### config.mk
export PLATFORM = asap7
export DESIGN_NAME = fetch_sequencer
export DESIGN_NICKNAME = d
export VERILOG_FILES = /design/src/rtl/fetch_sequencer_pkg.sv /design/src/rtl/fetch_sequencer_load_writer.sv /design/src/rtl/fetch_sequencer.sv
export SDC_FILE = /design/constraint.sdc
export NUM_CORES = 1
export LEC_CHECK = 0
export BUFFER_PORTS_ARGS = -buffer_cell BUFx2_ASAP7_75t_R
export CAP_MARGIN = 10
export CORE_MARGIN = 1
export CORE_UTILIZATION = 25
export CORNER = TC
export DETAILED_ROUTE_END_ITERATION = 7
export PLACE_DENSITY = 0.56
export SLEW_MARGIN = 30
export SYNTH_ARGS = -nofsm -noshare
export SYNTH_HDL_FRONTEND = slang
export SYNTH_SLANG_ARGS = --single-unit
### constraint.sdc
# times in ps, capacitances in fF
create_clock -name clk -period 855 [get_ports clk]
set_clock_uncertainty 15 [all_clocks]
set_input_delay 85.5 -clock clk [delete_from_list [all_inputs] [get_ports clk]]
set_output_delay 85.5 -clock clk [all_outputs]
set_load 5 [all_outputs]
### src/rtl/fetch_sequencer_pkg.sv
// Shared definitions for the fetch sequencer: state encodings, default
// parameter values and the address-width helper.
package fetch_sequencer_pkg;

    // Sequencer states; the numeric encoding is visible on o_state.
    typedef enum logic [2:0] {
        ST_IDLE = 3'd0,
        ST_LOAD = 3'd1,
        ST_RUN  = 3'd2,
        ST_STEP = 3'd3,
        ST_HALT = 3'd4
    } state_e;

    localparam int unsigned SIZE_DEFAULT            = 32'd32;
    localparam int unsigned MAX_INSTRUCTION_DEFAULT = 32'd9;
    localparam int unsigned COUNT_SIZE_DEFAULT      = 32'd32;
    localparam logic [31:0] HALT_OPCODE_DEFAULT     = 32'hFFFF_FFFF;

    // Word address width for a memory of the given depth (never below 1 bit).
    function automatic int unsigned addr_width(input int unsigned depth);
        int unsigned w;
        if (depth > 32'd1) begin
            w = $clog2(depth);
        end else begin
            w = 32'd1;
        end
        return w;
    endfunction

endpackage

### src/rtl/fetch_sequencer_load_writer.sv
// Loader-side write port of the instruction memory. While the sequencer is
// in LOAD it accepts one word per valid cycle, registers it together with
// the current write pointer and presents it as a one-cycle write strobe.
module fetch_sequencer_load_writer
    import fetch_sequencer_pkg::*;
#(
    parameter int unsigned SIZE            = SIZE_DEFAULT,
    parameter int unsigned MAX_INSTRUCTION = MAX_INSTRUCTION_DEFAULT,
    parameter int unsigned ADDR_W          = addr_width(MAX_INSTRUCTION)
) (
    input  logic              clk,
    input  logic              rst,
    input  logic              load_active_i,
    input  logic              load_valid_i,
    input  logic [SIZE-1:0]   load_data_i,
    input  logic              load_last_i,
    output logic              load_ready_o,
    output logic              load_done_o,
    output logic              mem_we_o,
    output logic [ADDR_W-1:0] mem_addr_o,
    output logic [SIZE-1:0]   mem_data_o
);

    localparam logic [ADDR_W-1:0] LAST_ADDR = ADDR_W'(MAX_INSTRUCTION - 32'd1);
    localparam logic [ADDR_W-1:0] ADDR_ONE  = {{(ADDR_W-1){1'b0}}, 1'b1};

    logic [ADDR_W-1:0] ptr_q;
    logic [ADDR_W-1:0] ptr_d;
    logic              we_q;
    logic [ADDR_W-1:0] addr_q;
    logic [SIZE-1:0]   data_q;
    logic              accept_s;

    // Handshake: ready for the whole LOAD state, done on the final accepted word.
    always_comb begin
        load_ready_o = load_active_i;
        accept_s     = load_active_i && load_valid_i;
        if (accept_s && (load_last_i || (ptr_q == LAST_ADDR))) begin
            load_done_o = 1'b1;
        end else begin
            load_done_o = 1'b0;
        end
    end

    // Write pointer: held at zero outside LOAD so every load starts at word 0.
    always_comb begin
        ptr_d = ptr_q;
        if (!load_active_i) begin
            ptr_d = '0;
        end else if (accept_s) begin
            ptr_d = ptr_q + ADDR_ONE;
        end else begin
            ptr_d = ptr_q;
        end
    end

    // Pointer and registered write port; the strobe lasts exactly one cycle per word.
    always_ff @(posedge clk or posedge rst) begin
        if (rst) begin
            ptr_q  <= '0;
            we_q   <= 1'b0;
            addr_q <= '0;
            data_q <= '0;
        end else begin
            ptr_q <= ptr_d;
            we_q  <= accept_s;
            if (accept_s) begin
                addr_q <= ptr_q;
                data_q <= load_data_i;
            end else begin
                addr_q <= addr_q;
                data_q <= data_q;
            end
        end
    end

    assign mem_we_o   = we_q;
    assign mem_addr_o = addr_q;
    assign mem_data_o = data_q;

endmodule

### src/rtl/fetch_sequencer.sv
// Instruction-fetch controller: sequences load / run / single-step / halt,
// drives the fetch stall and PC-source select, owns the instruction-memory
// write port during loads and counts executed (non-stalled) fetch cycles.
module fetch_sequencer
    import fetch_sequencer_pkg::*;
#(
    parameter int unsigned    SIZE            = SIZE_DEFAULT,
    parameter int unsigned    MAX_INSTRUCTION = MAX_INSTRUCTION_DEFAULT,
    parameter logic [SIZE-1:0] HALT_OPCODE    = SIZE'(HALT_OPCODE_DEFAULT),
    parameter int unsigned    COUNT_SIZE      = COUNT_SIZE_DEFAULT,
    localparam int unsigned   ADDR_W          = addr_width(MAX_INSTRUCTION)
) (
    input  logic                  clk,
    input  logic                  rst,
    input  logic                  i_cmd_load,
    input  logic                  i_cmd_run,
    input  logic                  i_cmd_step,
    input  logic                  i_cmd_halt,
    input  logic                  i_load_valid,
    input  logic [SIZE-1:0]       i_load_data,
    input  logic                  i_load_last,
    output logic                  o_load_ready,
    output logic                  o_mem_we,
    output logic [ADDR_W-1:0]     o_mem_addr,
    output logic [SIZE-1:0]       o_mem_data,
    input  logic [SIZE-1:0]       i_instruction,
    input  logic                  i_hazard_stall,
    input  logic                  i_branch_taken,
    input  logic [SIZE-1:0]       i_branch_target,
    output logic                  o_stall,
    output logic                  o_mux_selec,
    output logic [SIZE-1:0]       o_instruction_jump,
    output logic                  o_fetch_rst,
    output logic [2:0]            o_state,
    output logic [COUNT_SIZE-1:0] o_cycle_count
);

    localparam logic [COUNT_SIZE-1:0] CNT_MAX = {COUNT_SIZE{1'b1}};
    localparam logic [COUNT_SIZE-1:0] CNT_ONE = {{(COUNT_SIZE-1){1'b0}}, 1'b1};

    state_e                state_q;
    state_e                state_d;
    logic [COUNT_SIZE-1:0] cnt_q;
    logic [COUNT_SIZE-1:0] cnt_d;
    logic                  fetch_rst_q;
    logic                  fetch_rst_d;
    logic                  load_active_s;
    logic                  load_done_s;
    logic                  exec_state_s;
    logic                  stall_s;
    logic                  fetch_s;

    assign load_active_s = (state_q == ST_LOAD);

    fetch_sequencer_load_writer #(
        .SIZE            (SIZE),
        .MAX_INSTRUCTION (MAX_INSTRUCTION),
        .ADDR_W          (ADDR_W)
    ) u_load_writer (
        .clk           (clk),
        .rst           (rst),
        .load_active_i (load_active_s),
        .load_valid_i  (i_load_valid),
        .load_data_i   (i_load_data),
        .load_last_i   (i_load_last),
        .load_ready_o  (o_load_ready),
        .load_done_o   (load_done_s),
        .mem_we_o      (o_mem_we),
        .mem_addr_o    (o_mem_addr),
        .mem_data_o    (o_mem_data)
    );

    // Stall and branch steering: fetch only moves in RUN/STEP when no hazard is pending.
    always_comb begin
        exec_state_s = (state_q == ST_RUN) || (state_q == ST_STEP);
        if (exec_state_s) begin
            stall_s = i_hazard_stall;
        end else begin
            stall_s = 1'b1;
        end
        fetch_s     = exec_state_s && !stall_s;
        o_mux_selec = fetch_s && i_branch_taken;
        if (o_mux_selec) begin
            o_instruction_jump = i_branch_target;
        end else begin
            o_instruction_jump = '0;
        end
    end

    assign o_stall = stall_s;
    assign o_state = state_q;

    // Next-state logic; commands not meaningful in the current state are ignored.
    always_comb begin
        state_d = state_q;
        case (state_q)
            ST_IDLE, ST_HALT: begin
                if (i_cmd_load) begin
                    state_d = ST_LOAD;
                end else if (i_cmd_run) begin
                    state_d = ST_RUN;
                end else if (i_cmd_step) begin
                    state_d = ST_STEP;
                end else begin
                    state_d = state_q;
                end
            end
            ST_LOAD: begin
                if (load_done_s) begin
                    state_d = ST_IDLE;
                end else begin
                    state_d = ST_LOAD;
                end
            end
            ST_RUN: begin
                // The halt opcode only counts once it is actually fetched (not stalled).
                if (i_cmd_halt || (fetch_s && (i_instruction == HALT_OPCODE))) begin
                    state_d = ST_HALT;
                end else begin
                    state_d = ST_RUN;
                end
            end
            ST_STEP: begin
                if (fetch_s) begin
                    state_d = ST_HALT;
                end else begin
                    state_d = ST_STEP;
                end
            end
            default: begin
                state_d = ST_IDLE;
            end
        endcase
    end

    // Cycle counter: cleared when a load begins, saturating count of fetch cycles.
    always_comb begin
        cnt_d = cnt_q;
        if ((state_q != ST_LOAD) && (state_d == ST_LOAD)) begin
            cnt_d = '0;
        end else if (fetch_s && (cnt_q != CNT_MAX)) begin
            cnt_d = cnt_q + CNT_ONE;
        end else begin
            cnt_d = cnt_q;
        end
    end

    // PC reset to the fetch stage fires once as a load finishes.
    always_comb begin
        if ((state_q == ST_LOAD) && (state_d != ST_LOAD)) begin
            fetch_rst_d = 1'b1;
        end else begin
            fetch_rst_d = 1'b0;
        end
    end

    // State, counter and fetch-reset registers.
    always_ff @(posedge clk or posedge rst) begin
        if (rst) begin
            state_q     <= ST_IDLE;
            cnt_q       <= '0;
            fetch_rst_q <= 1'b0;
        end else begin
            state_q     <= state_d;
            cnt_q       <= cnt_d;
            fetch_rst_q <= fetch_rst_d;
        end
    end

    assign o_fetch_rst   = fetch_rst_q;
    assign o_cycle_count = cnt_q;

endmodule

==> results.cfg, run 1 <==
[placement]
placed_cell_area_um2 = 81.81
buffer_ports.inserted = 213
detailedPlacementHpwl_um = 1216
placed_cells = 830
gpl.final_weighted_congestion = 0.5494

[power_and_ir_drop]
p_comb_frac = 0.546
power.static_leakage_nw = 63.84
sequential_group_share_of_total_power = 0.304
power_switching_share = 0.4473
power_density_nw_per_um2 = 5626
clockPowerShare = 0.150
report.power.total_uw = 473.2
p_sw_uw = 211.7
peakVddDrop_mv = 1.608
p_int_uw = 261.5

[critical_path]
cp_common_cell = INVx1
startpoint_type = flip-flop
critical_path_peak_fanout = 39
endpoint_kind = output pin
timing_worst_setup_path_type = reg -> out
critical-path-slowest-cell = DFFASRHQNx1
path_depth = 5
worst-endpoint-arrival_ps = 358
cp_num_buf_inv = 4
worst_reg_to_reg_cells = 7
critical_path.cell_chain = INVx1, AND3x1, BUFx3, INVx1, BUFx2
critical_path_s_top_delay_family = buffers and inverters
critical_path_required_ps = 755
cp_slowest_stage_delay_ps = 79

[sta]
rsz0062_at_grt = no
maxSlewViolCount = 0
max_slew_margin = 0.3628
tightest_slew_ps = 203.9
hold_viol = 0
finalSetupViolations = 0
finalWorstPathRequiredPeriod_ps = 458.5
final.period_utilization = 0.5363
achievable_freq_ghz = 2.181
final.setup.tns_ps = 0

[global_route]
first_global_vias = 4907
grt_overflow_total = 0
grt_usage = 0.06110
grt_pass1_wl_um = 2416
grt_max_degree = 62

[clocking]
clk_path_buf_depth = 2
clockRootBuffer = BUFx4
tritoncts_buffers = 9
clk_latency_ps = 66
h_tree_lvls = 3
cts.clk_slew.worst_paths_ps = 28
tritoncts = built
cts_hold_buffers = 0
cts_resized = 0
clock_sinks = 77
postCtsSetupBuffers = 0

[die]
initial_standard_cell_utilization_of_the_core = 0.2544
dieWidth_um = 17.61
floorplan.die_area_um2 = 310.0
coreArea_um2 = 239.3
ios = 214
rows = 57
die_height_um = 17.61

[finish]
final_common_cell = BUFx2
antennaDiodeCount = 0
layoutNonFillerInstCount = 846
area_delta_synth_final_pct = 38.11
share_of_post_route_cells_with_drive_strength_above_1 = 0.4372
n_fill_cell = 1204
area_of_all_placed_cells_without_fillers_um2 = 84.11
final_net_count = 833
final_cell_mix = BUFx2 (213), INVx1 (81), DFFASRHQNx1 (77), TIEHIx1 (77), AND3x1 (48)

[route]
route.detailed.wl_per_inst_um = 1.856
drt_pass1_iterations = 3
drt.antenna.violating_nets = 0
drt-vias-per-instance = 6.084
m4WireLength_um = 173
routedLengthm2_um = 581
drt-initial-drc-count = 127
wl_um = 1570
num_vias = 5147
m3WireLength_um = 691
number_of_design_rule_violations_left_after_detail_routing = 0

[synth]
ys.warnings.count = 1
synthesis.area_um2 = 60.90
synth-async-reset-ratio = 1.000
synth_instances = 447
postSynth.topFlopCell = DFFASRHQNx1
synth_seq_cells = 77
seq_area_frac_synth = 0.4793
post_synth_num_cell_types = 30
syn_avg_cell_area_um2 = 0.1362

[run_status]
status = finished clean

[hold_path]
worst_hold_path_type = in -> async

[run]
drv_cap = 0
[layout make-up]
cell class              instances  area (um2)  area share
flip-flops and latches         77       29.19      0.3470
multi-input cells             260       25.95      0.3085
repair buffers                220       16.37      0.1947
inverters                      82       3.601     0.04282
tie cells                      77       3.368     0.04004
well taps                     114       3.324     0.03952
clock inverters                 7       1.385     0.01647
clock buffers                   9      0.9185     0.01092
[Yosys cell counts, types with 6 or more instances]
cell         number  area (um2)
OR4x1            11       1.123
DFFASRHQNx1      77       29.19
BUFx2            24       1.750
AND2x2           15       1.312
OR5x1             6      0.6998
NAND2x1           8      0.6998
OR3x1            23       2.012
AO21x1           40       3.499
XNOR2x2          10       1.604
OA211x2           8      0.9331
OR2x2             6      0.5249
OAI21x1          20       2.333
AND3x1           48       4.199
OA21x2           38       3.878
INVx1            82       3.587
AND4x1            9      0.9185
[metal layers]
metal | vias to the layer above | global-route usage | part of all wire
M2 | 2695 | 0.1284 | 0.37
M5 | 0 | 0.02725 | 0.078
M7 | - | 0 | 0
M6 | 0 | 0 | 0
M4 | 146 | 0.03618 | 0.11
M3 | 329 | 0.1115 | 0.44
M1 | 1977 | - | -
[per-stage QoR]
step	setup WS, ps	utilization	hold slack (ps)
3_5_place_dp	391.3	0.3418	52.51
2_1_floorplan	486.0	-	44.62
6_report	396.5	0.3514	11.84
5_1_grt	377.0	0.3514	9.408
3_3_place_gp	364.6	0.3394	52.66
4_1_cts	388.2	0.3514	10.11
[flip-flops by register name, indices dropped and copies added (netlist names)]
name and count:
u_load_writer.mem_we_o 1, o_cycle_count 32, o_state 3, u_load_writer.mem_addr_o 4, u_load_writer.mem_data_o 32, u_load_writer.ptr_q 4, o_fetch_rst 1
[logic make-up (layout without fill, tap and decap cells)]
family | after synthesis | after routing | share of synthesized area
AND/OR/NAND/NOR | 136 | 136 | 0.2066
AO/OA/AOI/OAI | 112 | 112 | 0.1877
buffers and inverters | 109 | 318 | 0.09385
flip-flops | 77 | 77 | 0.4793
XOR/XNOR | 12 | 12 | 0.03184
other | 1 | 77 | 0.0007182
[path summary, 6_finish.rpt]
kind	start	to	slack, ps
worst max-delay path	o_state[1]	o_stall	396
min in group clk	i_load_data[31]	u_load_writer.mem_data_o[31]	20
worst min register to register	o_cycle_count[5]	o_cycle_count[5]	49
max in group asynchronous	rst	o_cycle_count[14]	681
worst min-delay path	rst	u_load_writer.mem_data_o[29]	12
worst max register to register	o_state[1]	o_cycle_count[5]	398
[power by group through the flow]
stage | clock, mW | sequential [mW] | combinational [mW]
6_report | 0.0711 | 0.144 | 0.258
2_1_floorplan | 0 | 0.145 | 0.197
5_1_grt | 0.0765 | 0.146 | 0.269
3_3_place_gp | 0 | 0.146 | 0.255
4_1_cts | 0.0729 | 0.144 | 0.261
3_5_place_dp | 0 | 0.147 | 0.260
No activity file was read; power rests on OpenSTA's default activity.
==> inputs of run 2 (changes only) <==
--- a/config.mk
+++ b/config.mk
@@ -11,7 +11,7 @@
 export CORE_UTILIZATION = 25
 export CORNER = TC
 export DETAILED_ROUTE_END_ITERATION = 7
-export PLACE_DENSITY = 0.56
+export PLACE_DENSITY = 0.57
 export SLEW_MARGIN = 30
 export SYNTH_ARGS = -nofsm -noshare
 export SYNTH_HDL_FRONTEND = slang
==> constraint.sdc (replaced) <==
# times in ps, capacitances in fF
create_clock -name clk -period 390 [get_ports clk]
set_clock_uncertainty 15 [all_clocks]
set_input_delay 39 -clock clk [delete_from_list [all_inputs] [get_ports clk]]
set_output_delay 39 -clock clk [all_outputs]
set_load 5 [all_outputs]
==> run 2 against run 1 <==
  * Via count increased by 8.7%
  * Total power grew 120%
  * Non-clock buffer count up 83
  * Combinational power is 130% higher
  * First-iteration DRC count rose by 24%
  * Utilization is 2.3 points higher
  * Die area unchanged
  * Critical path depth is 1 higher
  * Register-to-register slack worse by 370 ps
  * Worst setup slack got worse by 370 ps
  * Clock power rose by 120%
  * Clock-buffer cell count up 3
  * Highest routed layer unchanged
==> results.cfg, run 2 (synthesis results as in run 1) <==
[finish]
final_common_cell = BUFx2
register_area_um2 = 29.19
multiInputGateArea_um2 = 25.95
final_net_count = 916
layoutNonFillerInstCount = 929
area_delta_synth_final_pct = 47.21
antennaDiodeCount = 0
share_of_post_route_cells_with_drive_strength_above_1 = 0.4945
final_cell_mix = BUFx2 (284), INVx1 (81), DFFASRHQNx1 (77), TIEHIx1 (77), AND3x1 (48)
n_fill_cell = 1232

[route]
number_of_design_rule_violations_left_after_detail_routing = 0
drt-initial-drc-count = 157
num_vias = 5595
drt_pass1_iterations = 4
drt.antenna.violating_nets = 0
drt-vias-per-instance = 6.023
wl_um = 1725
route.detailed.wl_per_inst_um = 1.857

[placement]
gpl.final_weighted_congestion = 0.5884
placed_cells = 843
buffer_ports.inserted = 213
detailedPlacementHpwl_um = 1309

[run]
drv_cap = 0

[sta]
tightest_slew_ps = 163.3
final.period_utilization = 0.9299
maxSlewViolCount = 0
max_slew_margin = 0.4897
final.setup.tns_ps = 0
hold_viol = 0
rsz0062_at_grt = no
achievable_freq_ghz = 2.757
finalSetupViolations = 0
finalWorstPathRequiredPeriod_ps = 362.7

[power_and_ir_drop]
power.static_leakage_nw = 70.60
sequential_group_share_of_total_power = 0.298
p_sw_uw = 457.5
clockPowerShare = 0.147
report.power.total_mw = 1.054
p_int_uw = 596.1
p_comb_frac = 0.555
power_switching_share = 0.4342
peakVddDrop_mv = 2.616
power_density_nw_per_um2 = 11750

[clocking]
cts.clk_slew.worst_paths_ps = 25
clockRootBuffer = BUFx4
cts_resized = 0
clk_path_buf_depth = 2
h_tree_lvls = 3
clk_latency_ps = 64
tritoncts_buffers = 9
tritoncts = built
clock_sinks = 77
cts_hold_buffers = 69
postCtsSetupBuffers = 0

[critical_path]
regToRegStartpoint = o_cycle_count[7]
critical_path_required_ps = 422
critical-path-slowest-cell = DFFASRHQNx1
startpoint_type = flip-flop
worst-endpoint-arrival_ps = 395
endpoint_kind = flip-flop
cp_slowest_stage_delay_ps = 72
timing_worst_setup_path_type = reg -> reg
critical_path.cell_chain = OR5x1, OR4x1, OR2x2, OR4x2, XNOR2x2, AND2x4
worstSetupStartpoint = o_cycle_count[7]
critical_path_peak_fanout = 10

[die]
die_height_um = 17.61
coreArea_um2 = 239.3
rows = 57
dieWidth_um = 17.61
initial_standard_cell_utilization_of_the_core = 0.2544
ios = 214
floorplan.die_area_um2 = 310.0

[global_route]
grt_usage = 0.06768
grt_overflow_total = 0
grt_pass1_wl_um = 2684
grt_max_degree = 39
first_global_vias = 5310

[hold_path]
holdCritStartpoint = i_cmd_load
worst_hold_path_type = in -> reg

[run_status]
status = finished clean
## run 2: path summary, 6_finish.rpt
kind	to	cells after the start	slack, ps
hold reg to reg	o_cycle_count[31]	1	47
max in group asynchronous	o_cycle_count[5]	4	246
setup / recovery	o_cycle_count[24]	6	27
hold / removal	o_cycle_count[31]	3	6
min in group asynchronous	u_load_writer.mem_data_o[6]	3	11
setup reg to reg	o_cycle_count[24]	6	27
## run 2: power groups by stage
stage / Combinational [mW] / Sequential [mW] / Clock (mW)
3_3_place_gp: 0.575 / 0.320 / 0
5_1_grt: 0.611 / 0.318 / 0.166
3_5_place_dp: 0.576 / 0.320 / 0
2_1_floorplan: 0.433 / 0.318 / 0
6_report: 0.585 / 0.314 / 0.154
4_1_cts: 0.588 / 0.315 / 0.159
## run 2: through the flow
stage                     utilization  instance area (um2)  hold slack (ps)  setup WS (ps)
after floorplan                     -                64.22            29.69          21.00
after global placement         0.3461                82.83            48.35          29.37
after detailed placement       0.3461                82.83            48.72          27.46
after CTS                      0.3743                89.58          0.03939          27.23
after global routing           0.3746                89.65            2.258          16.38
final                          0.3746                89.65            6.187          27.34
## run 2: routing by layer
layer / vias to the layer above / share of wire / track usage / routed length (um)
M2: 2906 / 0.37 / 0.1501 / 641
M4: 153 / 0.11 / 0.03298 / 190
M1: 2144 / - / - / -
M7: - / 0 / 0 / 0
M5: 0 / 0.075 / 0.03320 / 129
M6: 0 / 0 / 0 / 0
M3: 392 / 0.44 / 0.1201 / 763
## run 2: cell type report
cell class / instances / share of cell area
inverters: 82 / 0.04017
tie cells: 77 / 0.03757
clock inverters: 4 / 0.004228
multi-input cells: 260 / 0.2895
well taps: 114 / 0.03708
flip-flops and latches: 77 / 0.3256
clock buffers: 12 / 0.01496
repair buffers: 303 / 0.2509
## run 2: critical path: cells and delay by family, from the launching register on
family	cells	cell delay, ps
DFF	1	72
xor gates and xnor gates	1	35
and+or+nand+nor	5	222
